===== src/rtl/ddr_params_pkg.sv =====
// Shared SDRAM controller constants: bus widths, command encodings and the
// auto-refresh scheduler state encoding.
package ddr_params;

    localparam int DDR_ADDR_WIDTH = 13;
    localparam int DDR_BA_WIDTH   = 2;

    // {CS_N, RAS_N, CAS_N, WE_N}
    localparam logic [3:0] CMD_NOP  = 4'b0111;
    localparam logic [3:0] CMD_PRE  = 4'b0010;
    localparam logic [3:0] CMD_AREF = 4'b0001;

    typedef enum logic [2:0] {
        ST_IDLE = 3'd0,
        ST_PCHA = 3'd1,
        ST_TRP  = 3'd2,
        ST_REF  = 3'd3,
        ST_TRF  = 3'd4,
        ST_END  = 3'd5
    } aref_state_t;

endpackage


===== src/rtl/ddr_aref_tick.sv =====
// Refresh interval counter: held at zero until SDRAM init completes, then
// wraps every CLK_PER_REF cycles and flags the wrap cycle as a tick.
module ddr_aref_tick #(
    parameter int CLK_PER_REF = 1249
) (
    input  logic sys_clk,
    input  logic sys_rst,
    input  logic init_end,
    output logic tick
);

    localparam int              CNT_W    = $clog2(CLK_PER_REF);
    localparam logic [CNT_W-1:0] CNT_LAST = CNT_W'(CLK_PER_REF - 1);

    logic [CNT_W-1:0] cnt;

    // NOTE: reset is synchronous, so it lives inside the clocked block as an ordinary branch.
    always_ff @(posedge sys_clk) begin
        if (sys_rst || !init_end) begin
            cnt <= '0;
        end else if (cnt == CNT_LAST) begin
            cnt <= '0;
        end else begin
            cnt <= cnt + 1'b1;
        end
    end

    assign tick = init_end && (cnt == CNT_LAST);

endmodule


===== src/rtl/ddr_ctrl_aref_sched.sv =====
// Auto-refresh scheduler: accumulates refresh debt from periodic ticks and,
// on arbiter grant, issues PRECHARGE-ALL then a burst of AUTO-REFRESH.
// Define AREF_POSTPONE_EN for a multi-refresh debt counter; otherwise debt
// is a single pending flag and every sequence issues BURST_N refreshes.
module ddr_ctrl_aref_sched
    import ddr_params::*;
#(
    parameter int ADDR_WIDTH  = DDR_ADDR_WIDTH,
    parameter int BA_WIDTH    = DDR_BA_WIDTH,
    parameter int CLK_PER_REF = 1249,
    parameter int TRP_CLK     = 2,
    parameter int TRC_CLK     = 7,
    parameter int BURST_N     = 2,
    parameter int DEBT_MAX    = 8,
    parameter int URGENT_TH   = 6
) (
    input  logic                  sys_clk,
    input  logic                  sys_rst,
    input  logic                  init_end_i,
    input  logic                  aref_en_i,
    input  logic                  aref_ack_i,
    output logic                  aref_req_o,
    output logic                  aref_urgent_o,
    output logic                  aref_busy_o,
    output logic [3:0]            aref_cmd_o,
    output logic [ADDR_WIDTH-1:0] aref_addr_o,
    output logic [BA_WIDTH-1:0]   aref_ba_o,
    output logic                  aref_end_o,
    output logic [3:0]            aref_debt_o,
    output logic                  aref_overflow_o
);

    if (CLK_PER_REF < 16 || TRP_CLK < 2 || TRC_CLK < 2 || BURST_N < 1 || BURST_N > 8 ||
        DEBT_MAX < 1 || DEBT_MAX > 15 || URGENT_TH < 1 || URGENT_TH > DEBT_MAX) begin : g_bad_params
        $error("ddr_ctrl_aref_sched: parameter out of range");
    end

    // Wait counters run TRP_CLK-1 / TRC_CLK-1 cycles; the state hop and the
    // registered command add the remaining cycle of spacing.
    localparam int               WAIT_MAX   = (TRP_CLK > TRC_CLK) ? TRP_CLK : TRC_CLK;
    localparam int               WAIT_W     = $clog2(WAIT_MAX);
    localparam logic [WAIT_W-1:0] TRP_LAST  = WAIT_W'(TRP_CLK - 2);
    localparam logic [WAIT_W-1:0] TRC_LAST  = WAIT_W'(TRC_CLK - 2);
    localparam logic [3:0]        BURST_TOP = 4'(BURST_N);

    aref_state_t       state;
    logic [WAIT_W-1:0] wait_cnt;
    logic [3:0]        ref_cnt;
    logic [3:0]        burst_q;
    logic [3:0]        burst_len;
    logic [3:0]        debt;
    logic [3:0]        debt_n;
    logic              ovf;
    logic              ovf_n;
    logic              urgent_n;
    logic              req_n;
    logic              tick;
    logic              ref_now;
    logic              ack_ok;

    ddr_aref_tick #(
        .CLK_PER_REF (CLK_PER_REF)
    ) u_tick (
        .sys_clk  (sys_clk),
        .sys_rst  (sys_rst),
        .init_end (init_end_i),
        .tick     (tick)
    );

    assign ref_now = (state == ST_REF);
    assign ack_ok  = aref_ack_i && aref_req_o && (state == ST_IDLE);

`ifdef AREF_POSTPONE_EN
    localparam logic [3:0] DEBT_TOP = 4'(DEBT_MAX);

    // NOTE: every variable gets a default first so no path leaves it unassigned (no latch).
    always_comb begin
        debt_n = debt;
        ovf_n  = ovf;
        if (tick && !ref_now) begin
            if (debt == DEBT_TOP) ovf_n = 1'b1;
            else                  debt_n = debt + 4'd1;
        end else if (ref_now && !tick) begin
            debt_n = debt - 4'd1;
        end
    end

    assign burst_len = (debt < BURST_TOP) ? debt : BURST_TOP;
    assign urgent_n  = (debt_n >= 4'(URGENT_TH));
`else
    logic clr_now;

    // The pending flag is consumed by the first REF of a sequence.
    assign clr_now = ref_now && (ref_cnt == 4'd0);

    always_comb begin
        debt_n = debt;
        ovf_n  = ovf;
        if (tick && !clr_now) begin
            if (debt[0]) ovf_n = 1'b1;
            else         debt_n = 4'd1;
        end else if (clr_now && !tick) begin
            debt_n = 4'd0;
        end
    end

    assign burst_len = BURST_TOP;
    assign urgent_n  = 1'b0;
`endif

    // Request is built from next-cycle debt so it drops right after a grant
    // and rises in the first IDLE cycle after a sequence.
    assign req_n = (debt_n != 4'd0) && aref_en_i && init_end_i;

    always_ff @(posedge sys_clk) begin
        if (sys_rst) begin
            state         <= ST_IDLE;
            wait_cnt      <= '0;
            ref_cnt       <= '0;
            burst_q       <= '0;
            debt          <= '0;
            ovf           <= 1'b0;
            aref_req_o    <= 1'b0;
            aref_urgent_o <= 1'b0;
            aref_busy_o   <= 1'b0;
            aref_end_o    <= 1'b0;
            aref_cmd_o    <= CMD_NOP;
        end else begin
            debt          <= debt_n;
            ovf           <= ovf_n;
            aref_urgent_o <= urgent_n;
            aref_end_o    <= (state == ST_END);
            aref_cmd_o    <= (state == ST_PCHA) ? CMD_PRE :
                             (state == ST_REF)  ? CMD_AREF : CMD_NOP;
            aref_req_o    <= 1'b0;
            aref_busy_o   <= 1'b1;

            case (state)
                ST_IDLE: begin
                    if (ack_ok) begin
                        state   <= ST_PCHA;
                        burst_q <= burst_len;
                        ref_cnt <= '0;
                    end else begin
                        aref_req_o  <= req_n;
                        aref_busy_o <= 1'b0;
                    end
                end
                ST_PCHA: begin
                    state    <= ST_TRP;
                    wait_cnt <= '0;
                end
                ST_TRP: begin
                    if (wait_cnt == TRP_LAST) state <= ST_REF;
                    else                      wait_cnt <= wait_cnt + 1'b1;
                end
                ST_REF: begin
                    state    <= ST_TRF;
                    ref_cnt  <= ref_cnt + 4'd1;
                    wait_cnt <= '0;
                end
                ST_TRF: begin
                    if (wait_cnt == TRC_LAST) state <= (ref_cnt < burst_q) ? ST_REF : ST_END;
                    else                      wait_cnt <= wait_cnt + 1'b1;
                end
                ST_END: begin
                    state       <= ST_IDLE;
                    aref_req_o  <= req_n;
                    aref_busy_o <= 1'b0;
                end
                default: state <= ST_IDLE;
            endcase
        end
    end

    assign aref_addr_o     = '1;
    assign aref_ba_o       = '1;
    assign aref_debt_o     = debt;
    assign aref_overflow_o = ovf;

endmodule


===== config.mk =====
export PLATFORM = asap7
export DESIGN_NAME = ddr_ctrl_aref_sched
export DESIGN_NICKNAME = d
export VERILOG_FILES = /design/src/rtl/ddr_params_pkg.sv /design/src/rtl/ddr_aref_tick.sv /design/src/rtl/ddr_ctrl_aref_sched.sv
export SDC_FILE = /design/constraint.sdc
export NUM_CORES = 1
export LEC_CHECK = 0
export BUFFER_PORTS_ARGS = -buffer_cell BUFx2_ASAP7_75t_R
export CAP_MARGIN = 10
export CELL_PAD_IN_SITES_DETAIL_PLACEMENT = 1
export CELL_PAD_IN_SITES_GLOBAL_PLACEMENT = 2
export CORE_MARGIN = 2
export CORE_UTILIZATION = 32
export CORNER = TC
export DETAILED_ROUTE_END_ITERATION = 10
export PLACE_DENSITY_LB_ADDON = 0.15
export SYNTH_ARGS = -nofsm -noshare
export SYNTH_HDL_FRONTEND = slang
export SYNTH_SLANG_ARGS = --single-unit

===== constraint.sdc =====
# times in ps, capacitances in fF
create_clock -name sys_clk -period 272 [get_ports sys_clk]
set_clock_uncertainty 10 [all_clocks]
set_input_delay 54.4 -clock sys_clk [delete_from_list [all_inputs] [get_ports sys_clk]]
set_output_delay 54.4 -clock sys_clk [all_outputs]
set_load 1 [all_outputs]

Yosys cells after proc, flatten, opt, wreduce, memory -nomap -nowiden:

Index checks and enable logic that the tools add are counted.

* bits in registers: 34
* latch bits: 0
* RAM bits: 0
* ROM bits: 0
* output and inout port bits: 28
* logic and storage cells: 73
* memories kept: 0

* add/sub/neg operators: 3
* multiply operators: 0
* divide/modulo/power cells: 0
* magnitude comparators: 1
* eq/ne operators: 12
* shifts and indexed selects: 0
* multiplexer cells: 19
* bitwise operators: 0
* reduce and logical (&&, ||, !) cells: 26

Operators with widths (number)
* 3-bit 2-to-1 mux: 8
* 4-bit 2-to-1 mux: 4
* 3-bit case mux with 5 select lines: 1
* 11-bit by 1-bit adder with 11-bit output (second input constant): 1
* 11-bit equality test (second input constant): 1
* 2-bit != test (second input constant): 5
* 3-bit equality test (second input constant): 3
* 3-bit case mux with 3 select lines: 1
* 1-bit logical AND: 8
* 4-bit case mux with 2 select lines: 1
* 3-bit by 2-bit equality test with 1-bit output (second input constant): 2
* 3-bit zero test: 2
* 2-bit AND reduction: 3
* 3-bit AND reduction: 2
* 2-bit OR reduction: 3
* 4-bit by 1-bit adder with 4-bit output (second input constant): 1
* 4-bit zero test: 1
* 4-bit by 2-bit < comparator with 1-bit output: 1
* 1-bit case mux with 2 select lines: 2
* 4-bit nonzero test: 1
* 3-bit by 1-bit adder with 3-bit output (second input constant): 1
* 3-bit by 1-bit equality test with 1-bit output (second input constant): 1
* 1-bit zero test: 3
* 3-bit nonzero test: 1
* other kinds (3): 4

Depth between registers and ports, before layout:

Gate-level depths: netlist (run 1).

* word-level depth: 11
* mapped depth: 7
* mapped depth without buffers: 5

By module:

Synthesis (run 1) repeated with hierarchy kept, for this count alone.

* cells, all modules: 204
* area total of the unflattened synthesis: 25.588 um^2

Modules (own cells, without submodules)
* ddr_ctrl_aref_sched: instances 1, cells each 155, area an instance 18.429 um^2, seq. area each 6.415 um^2
* ddr_aref_tick: instances 1, cells each 49, area an instance 7.159 um^2, seq. area each 3.208 um^2

Worst setup path after synthesis (run 1):

No wires, ideal clock.

* path type: register to register
* start: reg u_tick.cnt[0]
* end: reg u_tick.cnt[10]
* setup time: 14.9 ps
* arrival time: 249.0 ps
* path slack: -1.9 ps
* cell stages (with the launch flop): 6
* clock period less this slack: 273.9 ps
* cells stage by stage: DFFHQNx1 > OR5x1 > OR4x1 > OR3x1 > XNOR2x1 > AND2x4

* longest elaborated chain between the ends: 2
* elaborated cells on any way between the ends: 3
* those cells by class: add/sub (1); eq/ne (1); reduce/logical (1)

RTL lines
* from (decl): RTL line ddr_aref_tick.sv:15 `logic [CNT_W-1:0] cnt;`
* from (signal assigned): RTL line ddr_aref_tick.sv:24 `cnt <= cnt + 1'b1;`
* branches (longest 2 deep; another with 11-bit by 1-bit adder with 11-bit output)

Several ways; the timed one is not identified.
A chain may end at the register's enable or synchronous reset.

Worst setup path after layout (run 1):

* start: reg wait_cnt[0]
* end: reg wait_cnt[1]

* longest elaborated chain between the ends: 3
* elaborated cells on any way between the ends: 9
* those cells by class: add/sub (1); eq/ne (3); mux (3); reduce/logical (2)

RTL lines
* from (decl): RTL line ddr_ctrl_aref_sched.sv:47 `logic [WAIT_W-1:0] wait_cnt;`
* from (signal assigned): RTL line ddr_ctrl_aref_sched.sv:155 `else wait_cnt <= wait_cnt + 1'b1;`
* from (signal assigned): RTL line ddr_ctrl_aref_sched.sv:164 `else wait_cnt <= wait_cnt + 1'b1;`
* 3-bit by 1-bit adder with 3-bit output, or another cell as far along: RTL line ddr_ctrl_aref_sched.sv:155, ddr_ctrl_aref_sched.sv:164
* 3-bit 2-to-1 mux, or another cell as far along: RTL line ddr_ctrl_aref_sched.sv:154 `if (wait_cnt == TRP_LAST) state <= ST_REF;`
* 3-bit case mux with 3 select lines or 3-bit AND reduction (tied branches)

Several ways; a longest one is shown, not always the timed one. The select of a mux whose other input is x is not followed.

==> flow_summary.yaml, run 1 <==
cts:
  cts_hold_buf: 0
  clk_pin_slew_ps: 30
  cts_resized: 0
  htree_levels: 2
  cts_buffer_depth: 2
  cts-root-buf: "BUFx2"
  clk_latency_ps: 51
  cts_tree: "done"
  cts_buffers: 5
  cts_setup_buffers: 0
  clkSinkCount: 33
floorplanning:
  fp.dieH_um: 12.6
  io_pins: 33
  die_w_um: 12.6
  num_rows: 31
  core_area_um2: 71.0
  dieArea_um2: 158
  initial_utilization_pct: 33.1
synthesis:
  netlist_instances: 191
  ys_seq_area_share_pct: 40.9
  yosysWarnings: 1
  ys_seq_elements: 33
  synth_area_um2: 23.5
  ys_types: 32
  synth_top_area_share_pct: 40.9
  netlist_top_cells_area: "DFFHQNx1, BUFx2, AND3x1"
  synth_largest_area_cell: "DFFHQNx1"
  synth_common_cells: "DFFHQNx1, INVx1, BUFx2, AND3x1, NAND2x1"
  ys.flop_type: "DFFHQNx1"
  yosys.cell_count.top_type: "DFFHQNx1"
  syn_area_per_cell_um2: 0.123
  async_reset_ff_share_pct: 0
status:
  status: "finished clean"
setup_path:
  worstPathArrival_ps: 293
  crit_fanout: 7
  crit_chain: "AND3x1 -> NOR2x1 -> AO22x1 -> NAND3x1 -> AND4x1"
  cp-startpoint: "wait_cnt[0]"
  cp-start-kind: "flop"
  reg2reg_to: "wait_cnt[1]"
  required_ps: 303
  end_kind: "flop"
  ff2ff_setup_slack_ps: 10
  slowest_delay_ps: 77
  ff2ff_path_depth: 5
  slowest_stage: "DFFHQNx1"
  timing.rr.start: "wait_cnt[0]"
  worstSetupPathType: "flop to flop"
run:
  maxCapViolCount: 0
finish:
  drive_above_1_share_pct: 30.0
  syn2layout_area_growth_pct: 15.9
  fillers: 457
  multi_input_area_um2: 10.9
  seq_area_um2: 9.62
  n_antenna_cell: 0
  final_nets: 225
  design_area_um2: 27.3
sta:
  worst_pin_slew_ps: 83.7
  drv_slew: 0
  finalSetupTns_ps: 0
  setup_viol: 0
  rsz0062_at_grt: "false"
  relSlewSlack_pct: 73.9
  finalCriticalPeriod_ps: 262
  finalHoldViolCount: 0
  fin_crit_sh_pct: 96.3
  clock.fmax_mhz: 3820
global_route:
  grt_overflow_total: 0
  grt_max_degree: 14
  grt_pass1_vias: 1560
  grtUsageTotal_pct: 3.80
  grt_first_pass_wirelength_um: 783
worst_hold_path:
  hold_path_end: "burst_q[1]"
  hold_path.class: "primary input to flop"
  hp-start: "sys_rst"
  min_path_cells: 3
place:
  gp_congestion: 0.521
  dp_hpwl_um: 388
  place_area_um2: 26.7
  port_buffers: 15
route:
  num_vias: 1585
  ant_nets: 0
  dr.pass1.iters: 3
  wl_um: 484
  wl_per_cell_um: 1.72
  drc: 0
  drt_iter0_markers: 35
  via_per_inst: 5.62
power:
  irDropWorstVdd_v: 0.00213
  power_per_cell_area_nw_per_um2: 11600
  netSwitchingPower_mw: 0.0963
  clkPwrFrac_pct: 23.9
  p_leak_nw: 24.7
  combPwrFrac_pct: 22.9
  sw_frac_of_total_pct: 30.5
  p_int_mw: 0.220
  seqPwrFrac_pct: 53.3
-- routing by layer --
layer	track usage (%)	routed length, µm
M7	0	0
M4	2.21	42
M3	6.72	214
M6	0	0
M2	8.47	213
M5	1.23	14
-- power groups by stage --
stage / Combinational [mW] / Sequential [mW] / Clock [mW]
after floorplan: 0.0587 / 0.175 / 0
after global placement: 0.0713 / 0.175 / 0
after detailed placement: 0.0721 / 0.175 / 0
after CTS: 0.0725 / 0.168 / 0.0772
after global routing: 0.0767 / 0.169 / 0.0816
final: 0.0723 / 0.168 / 0.0755
-- flip-flops by register name, indices dropped and copies added, names as in the netlist --
register and count:
u_tick.cnt 11, aref_req_o 1, aref_overflow_o 1, aref_cmd_o 3, aref_end_o 1, state 3, aref_busy_o 1, aref_debt_o 4
wait_cnt 3, burst_q 1, ref_cnt 4
-- cells in the final DEF, fill, tap and decap left out, types with 2 or more instances in the layout --
master    Yosys  layout
BUFx3         0      15
TIEHIx1       1      15
OR3x1        10      10
NAND3x1       2       2
AND5x1        3       3
INVx1        26      26
AND4x1        7       7
OA21x2        4       4
OR5x1         3       3
OA211x2       3       3
OR2x2         7       7
AO21x1        2       2
NOR2x1       10      10
XOR2x2        2       2
AND2x2        8       8
BUFx2        23      21
TIELOx1       1       2
DFFHQNx1     33      33
NAND2x1      11      11
AOI211x1      2       2
OAI21x1       3       3
AND3x1       16      16
AOI21x1       3       3
MAJx2         2       2
-- worst max-delay path, delay by kind of cell (launching register included) --
kind            cells  cell delay [ps]
simple gates        4              116
flops               1               77
compound gates      1               49
-- per-stage QoR --
step | power [mW] | instances | util (%) | setup WS [ps] | hold slack, ps
global route | 0.327 | 282 | 38.4 | 2.24 | 26.7
finish | 0.316 | 282 | 38.4 | 10.1 | 27.7
floorplan | 0.234 | 206 | - | -1.88 | 41.5
CTS | 0.318 | 282 | 38.4 | 10.1 | 27.6
detailed placement | 0.247 | 275 | 37.6 | 9.19 | 43.5
global placement | 0.246 | 275 | 37.6 | 15.8 | 43.0
-- how the worst max path moves through the flow --
stage | cells after the start | slack [ps] | to
6_report | 5 | 10 | wait_cnt[1]
5_1_grt | 5 | 2 | wait_cnt[1]
4_1_cts | 5 | 10 | u_tick.cnt[10]
3_5_place_dp | 5 | 9 | wait_cnt[1]
3_3_place_gp | 6 | 16 | u_tick.cnt[7]
2_1_floorplan | 5 | -2 | u_tick.cnt[10]
-- layout make-up --
| type | count | share of cell area, % |
|---|---|---|
| well taps | 62 | 6.63 |
| flip-flops and latches | 33 | 35.3 |
| inverters | 27 | 4.39 |
| tie cells | 17 | 2.73 |
| multi-input cells | 106 | 40.1 |
| clock buffers | 7 | 2.03 |
| repair buffers | 30 | 8.82 |
-- logic make-up (layout without fill, tap and decap cells) --
family	after synthesis	after routing	synth area share, %
other cells	2	17	0.372
fa+ha+maj	2	2	1.12
buf+inv	50	64	12.2
flops	33	33	40.9
compound gates	21	21	11.1
simple gates	80	80	32.2
xor+xnor	3	3	2.11
No activity file was read; power rests on OpenSTA's default activity.
==> run 2: changes to the inputs <==
CORE_MARGIN = not set   (was 2)
CORE_UTILIZATION = 33   (was 32)
SYNTH_HIERARCHICAL = 1   (was not set)
SYNTH_MINIMUM_KEEP_SIZE = 0   (was not set)
==> run 2 against run 1 <==
Effect of this change: first-iteration DRC count fell by 5.7%; clock-buffer cell count grew 1; critical path depth down 1.
==> flow_summary.yaml, run 2 <==
finish:
  seq_area_um2: 9.62
  final_common_cell: "DFFHQNx1"
  drive_above_1_share_pct: 35.2
  multi_input_area_um2: 12.5
  syn2layout_area_growth_pct: 14.5
  fin_cells: 297
  final_nets: 237
  design_area_um2: 29.3
  regMostFlops: "u_tick/cnt"
  largest_reg_flops: 11
  n_antenna_cell: 0
  fillers: 496
  mostFrequentLayoutCells: "DFFHQNx1, INVx1, BUFx2"
place:
  port_buffers: 15
  dp_hpwl_um: 390
  gp_congestion: 0.532
  dp_cells: 286
  place_area_um2: 28.2
route:
  wl_per_cell_um: 1.70
  dr.pass1.iters: 3
  drc: 0
  num_vias: 1739
  wl_um: 504
  drt_iter0_markers: 33
  via_per_inst: 5.86
  ant_nets: 0
synthesis:
  synth_area_um2: 25.6
  ys_seq_elements: 33
  netlist_instances: 204
  yosysWarnings: 33
  synth_common_cells: "DFFHQNx1, INVx1, BUFx2, AND3x1, OR3x1"
  synth-compound-area-share_pct: 18.2
  ys_types: 36
  ys.flop_type: "DFFHQNx1"
  async_reset_ff_share_pct: 0
  syn_area_per_cell_um2: 0.125
  synth-simple-area-share_pct: 28.0
  netlist_top_cells_area: "DFFHQNx1, BUFx2, AND3x1"
  yosys.cell_count.top_type: "DFFHQNx1"
  synth-adder-area-share_pct: 0
  synth_largest_area_cell: "DFFHQNx1"
  ys_seq_area_share_pct: 37.6
  synth_comb_area_leader: "simple AND/OR/NAND/NOR gates"
  synth_top_area_share_pct: 37.6
  synthXorXnorAreaFrac_pct: 2.56
global_route:
  grt_max_degree: 12
  grtUsageTotal_pct: 5.60
  grt_pass1_vias: 1780
  grt_overflow_total: 0
  grt_first_pass_wirelength_um: 816
setup_path:
  required_ps: 311
  worstSetupPathType: "flop to flop"
  reg2reg_to: "u_tick/cnt[7]"
  end_kind: "flop"
  cp-start-kind: "flop"
  ff2ff_setup_slack_ps: 12
  crit_fanout: 11
  ff2ff_path_depth: 4
  timing.rr.start: "u_tick/cnt[4]"
  worstPathArrival_ps: 298
  crit_path_end: "u_tick/cnt[7]"
  cp-startpoint: "u_tick/cnt[4]"
cts:
  cts_tree: "done"
  cts_buffer_depth: 2
  clk_latency_ps: 52
  cts_resized: 0
  cts_buffers: 5
  cts-root-buf: "BUFx2"
  clk_pin_slew_ps: 33
  clkSinkCount: 33
  htree_levels: 2
floorplanning:
  initial_utilization_pct: 33.9
  fp.dieH_um: 10.8
  io_pins: 33
  die_w_um: 10.8
  num_rows: 32
  core_area_um2: 75.6
  dieArea_um2: 117
sta:
  finalSetupTns_ps: 0
  setup_viol: 0
  worst_pin_slew_ps: 81.9
  finalHoldViolCount: 0
  rsz0062_at_grt: "false"
  relSlewSlack_pct: 74.4
  drv_slew: 0
  finalCriticalPeriod_ps: 260
  fin_crit_sh_pct: 95.5
  clock.fmax_mhz: 3850
worst_hold_path:
  hp-start: "sys_rst"
  hold_path.class: "primary input to flop"
  min_path_cells: 3
power:
  p_total_mw: 0.400
  p_leak_nw: 28.6
  power_per_cell_area_nw_per_um2: 13700
  irDropWorstVdd_v: 0.00248
status:
  status: "finished clean"
run:
  maxCapViolCount: 0
## run 2: changes by cell type after synthesis, sizes merged, moves of 4 or more
cell   delta
AND2      +5
OR2       -5
AO21      +4
NOR2      -4
OA21      +4
OA211     +4
## run 2: worst min path at each step
stage / to / slack, ps
finish: aref_busy_o / 28
global route: aref_busy_o / 27
CTS: ref_cnt[2] / 28
detailed placement: aref_debt_o[3] / 56
global placement: aref_debt_o[1] / 56
floorplan: u_tick/cnt[9] / 56
## run 2: through the flow
stage                     hold slack [ps]  worst slack (ps)  util (%)
after detailed placement             55.9              9.28      37.3
after global placement               55.5              14.1      37.3
final                                28.5              12.4      38.8
after global routing                 26.5              2.66      38.8
after floorplan                      56.4              16.1         -
after CTS                            28.1              4.25      38.4
## run 2: kinds of logic (layout without fill, tap and decap cells)
| group | Yosys count | after routing |
|---|---|---|
| buffers and inverters | 52 | 66 |
| other | 2 | 17 |
| AOI/OAI and AO/OA | 39 | 39 |
| DFF | 33 | 33 |
| xor gates and xnor gates | 4 | 4 |
| and+or+nand+nor | 74 | 74 |
## run 2: repair_timing
item	in CTS	in global routing
hold buffers	0	0
endpoints found under the setup margin	0	3
setup buffers	0	3
hold endpoints to repair	0	0
## run 2: cell type report
class	count	share of cell area, %
inverter	26	4.03
clock buffer	8	2.74
sequential	33	32.9
tap	64	6.37
multi-input combinational	117	42.7
tie	17	2.54
timing repair buffer	32	8.81
## run 2: worst max-delay path, stage by stage, from the launching register on
cell and delay (ps):
DFFHQNx1 65, AND4x1 33, AND5x1 45, NOR3x1 44, OA211x2 58
## run 2: power by group
group / internal, mW / total, mW / switching, mW / leakage, nW
Clock: 0.0473 / 0.0975 / 0.0501 / 0.921
Combinational: 0.0619 / 0.124 / 0.0623 / 20.4
Sequential: 0.163 / 0.178 / 0.0149 / 7.21
Total: 0.273 / 0.400 / 0.127 / 28.6
## run 2: routing by layer
layer	vias to the layer above	wire [µm]	GRT usage, %
M4	15	39	2.57
M1	708	-	-
M2	954	209	12.2
M3	62	242	11.0
M6	0	0	0
M7	-	0	0
M5	0	12	1.59
==> run 3: changes to the inputs <==
RECOVER_POWER = 100   (was not set)
==> run 3 against run 2 <==
Effect of this change: design area down 0.30%; fmax grew 0.12%; worst hold slack worse by 0.36 ps; setup slack gained 0.31 ps; flip-flop and latch count stayed put; highest routed layer unchanged; global-route usage is the same; clock-buffer cell count unchanged; sequential share of layout area up 0.098 points; non-clock buffer count unchanged.
==> flow_summary.yaml, run 3 (synthesized netlist as in run 2, its figures left out) <==
cts:
  clk_pin_slew_ps: 33
  cts_tree: "done"
  clkSinkCount: 33
  htree_levels: 2
  cts-root-buf: "BUFx2"
  clk_latency_ps: 52
  cts_buffer_depth: 2
  cts_buffers: 5
  cts_resized: 0
place:
  dp_hpwl_um: 390
  gp_congestion: 0.532
  port_buffers: 15
  dp_cells: 286
finish:
  fin_cells: 297
  final_nets: 237
  n_antenna_cell: 0
  final_common_cell: "DFFHQNx1"
  drive_above_1_share_pct: 35.2
  syn2layout_area_growth_pct: 14.1
  post-route-util_pct: 38.6
  largest_reg_flops: 11
  mostFrequentLayoutCells: "DFFHQNx1, BUFx2, INVx1"
  regMostFlops: "u_tick/cnt"
setup_path:
  cp-start-kind: "flop"
  worstPathArrival_ps: 298
  required_ps: 311
  crit_fanout: 11
  worstSetupPathType: "flop to flop"
  end_kind: "flop"
floorplanning:
  io_pins: 33
  fp.dieH_um: 10.8
  dieArea_um2: 117
  die_w_um: 10.8
  initial_utilization_pct: 33.9
  num_rows: 32
  core_area_um2: 75.6
global_route:
  grt_max_degree: 12
  grtUsageTotal_pct: 5.60
  grt_first_pass_wirelength_um: 816
  grt_pass1_vias: 1780
  grt_overflow_total: 0
sta:
  finalCriticalPeriod_ps: 259
  drv_slew: 0
  worst_pin_slew_ps: 81.9
  clock.fmax_mhz: 3860
  relSlewSlack_pct: 74.4
  fin_crit_sh_pct: 95.3
  setup_viol: 0
  rsz0062_at_grt: "false"
  finalHoldViolCount: 0
  finalSetupTns_ps: 0
power:
  irDropWorstVdd_v: 0.00248
  power_per_cell_area_nw_per_um2: 13600
  p_leak_nw: 28.2
status:
  status: "finished clean"
route:
  via_per_inst: 5.87
  ant_nets: 0
  num_vias: 1744
  drt_iter0_markers: 29
  wl_per_cell_um: 1.70
  dr.pass1.iters: 3
  drc: 0
  wl_um: 504
worst_hold_path:
  hold_path.class: "primary input to flop"
run:
  maxCapViolCount: 0
==> run 3: cell count changes in the layout (fill, tap and decap cells not counted) <==
cell / before / now
BUFx2: 20 / 26
BUFx3: 17 / 11
==> run 3: worst paths after layout <==
| check | startpoint | to | slack, ps | cells after the start |
|---|---|---|---|---|
| max | u_tick/cnt[4] | u_tick/cnt[7] | 13 | 4 |
| min | sys_rst | aref_busy_o | 28 | 3 |
| max reg2reg | u_tick/cnt[4] | u_tick/cnt[7] | 13 | 4 |
| min reg2reg | aref_debt_o[3] | aref_debt_o[3] | 55 | 2 |
==> run 3: worst max-delay path, cell delays in order (launching register included) <==
cell and delay (ps):
DFFHQNx1 65, AND4x1 33, AND5x1 45, NOR3x1 44, OA211x2 58
==> run 3: final cells by class <==
type | count | area [µm²]
fill | 493 | 46.4
multi-input combinational | 117 | 12.5
sequential | 33 | 9.62
timing repair buffer | 32 | 2.49
tap | 64 | 1.87
inverter | 26 | 1.18
clock buffer | 8 | 0.802
tie | 17 | 0.744
==> run 3: routing by layer <==
| metal | wire (µm) | share of wire [%] | vias up | GRT usage [%] |
|---|---|---|---|---|
| M1 | - | - | 708 | - |
| M2 | 209 | 41 | 957 | 12.2 |
| M3 | 242 | 48 | 64 | 11.0 |
| M6 | 0 | 0 | 0 | 0 |
| M5 | 12 | 2.4 | 0 | 1.59 |
| M7 | 0 | 0 | - | 0 |
| M4 | 40 | 7.9 | 15 | 2.57 |
==> run 3: stage by stage <==
step | hold WS (ps) | area [µm²] | total power [mW] | setup WS [ps]
floorplan | 56.4 | 26.2 | 0.290 | 16.1
global placement | 55.5 | 28.2 | 0.307 | 14.1
detailed placement | 55.9 | 28.2 | 0.308 | 9.28
CTS | 28.1 | 29.0 | 0.402 | 4.25
global route | 26.6 | 29.2 | 0.413 | 2.66
finish | 28.1 | 29.2 | 0.398 | 12.7
==> run 3: timing repair <==
action | CTS | global route
endpoints found under the hold margin | 0 | 0
setup buffers | 0 | 3
hold buffers | 0 | 0
setup endpoints to repair | 0 | 3
==> run 3: where the power goes <==
part,switching (mW),internal [mW],leakage [nW]
Clock,0.0503,0.0473,0.921
Combinational,0.0623,0.0604,20.1
Sequential,0.0146,0.163,7.21
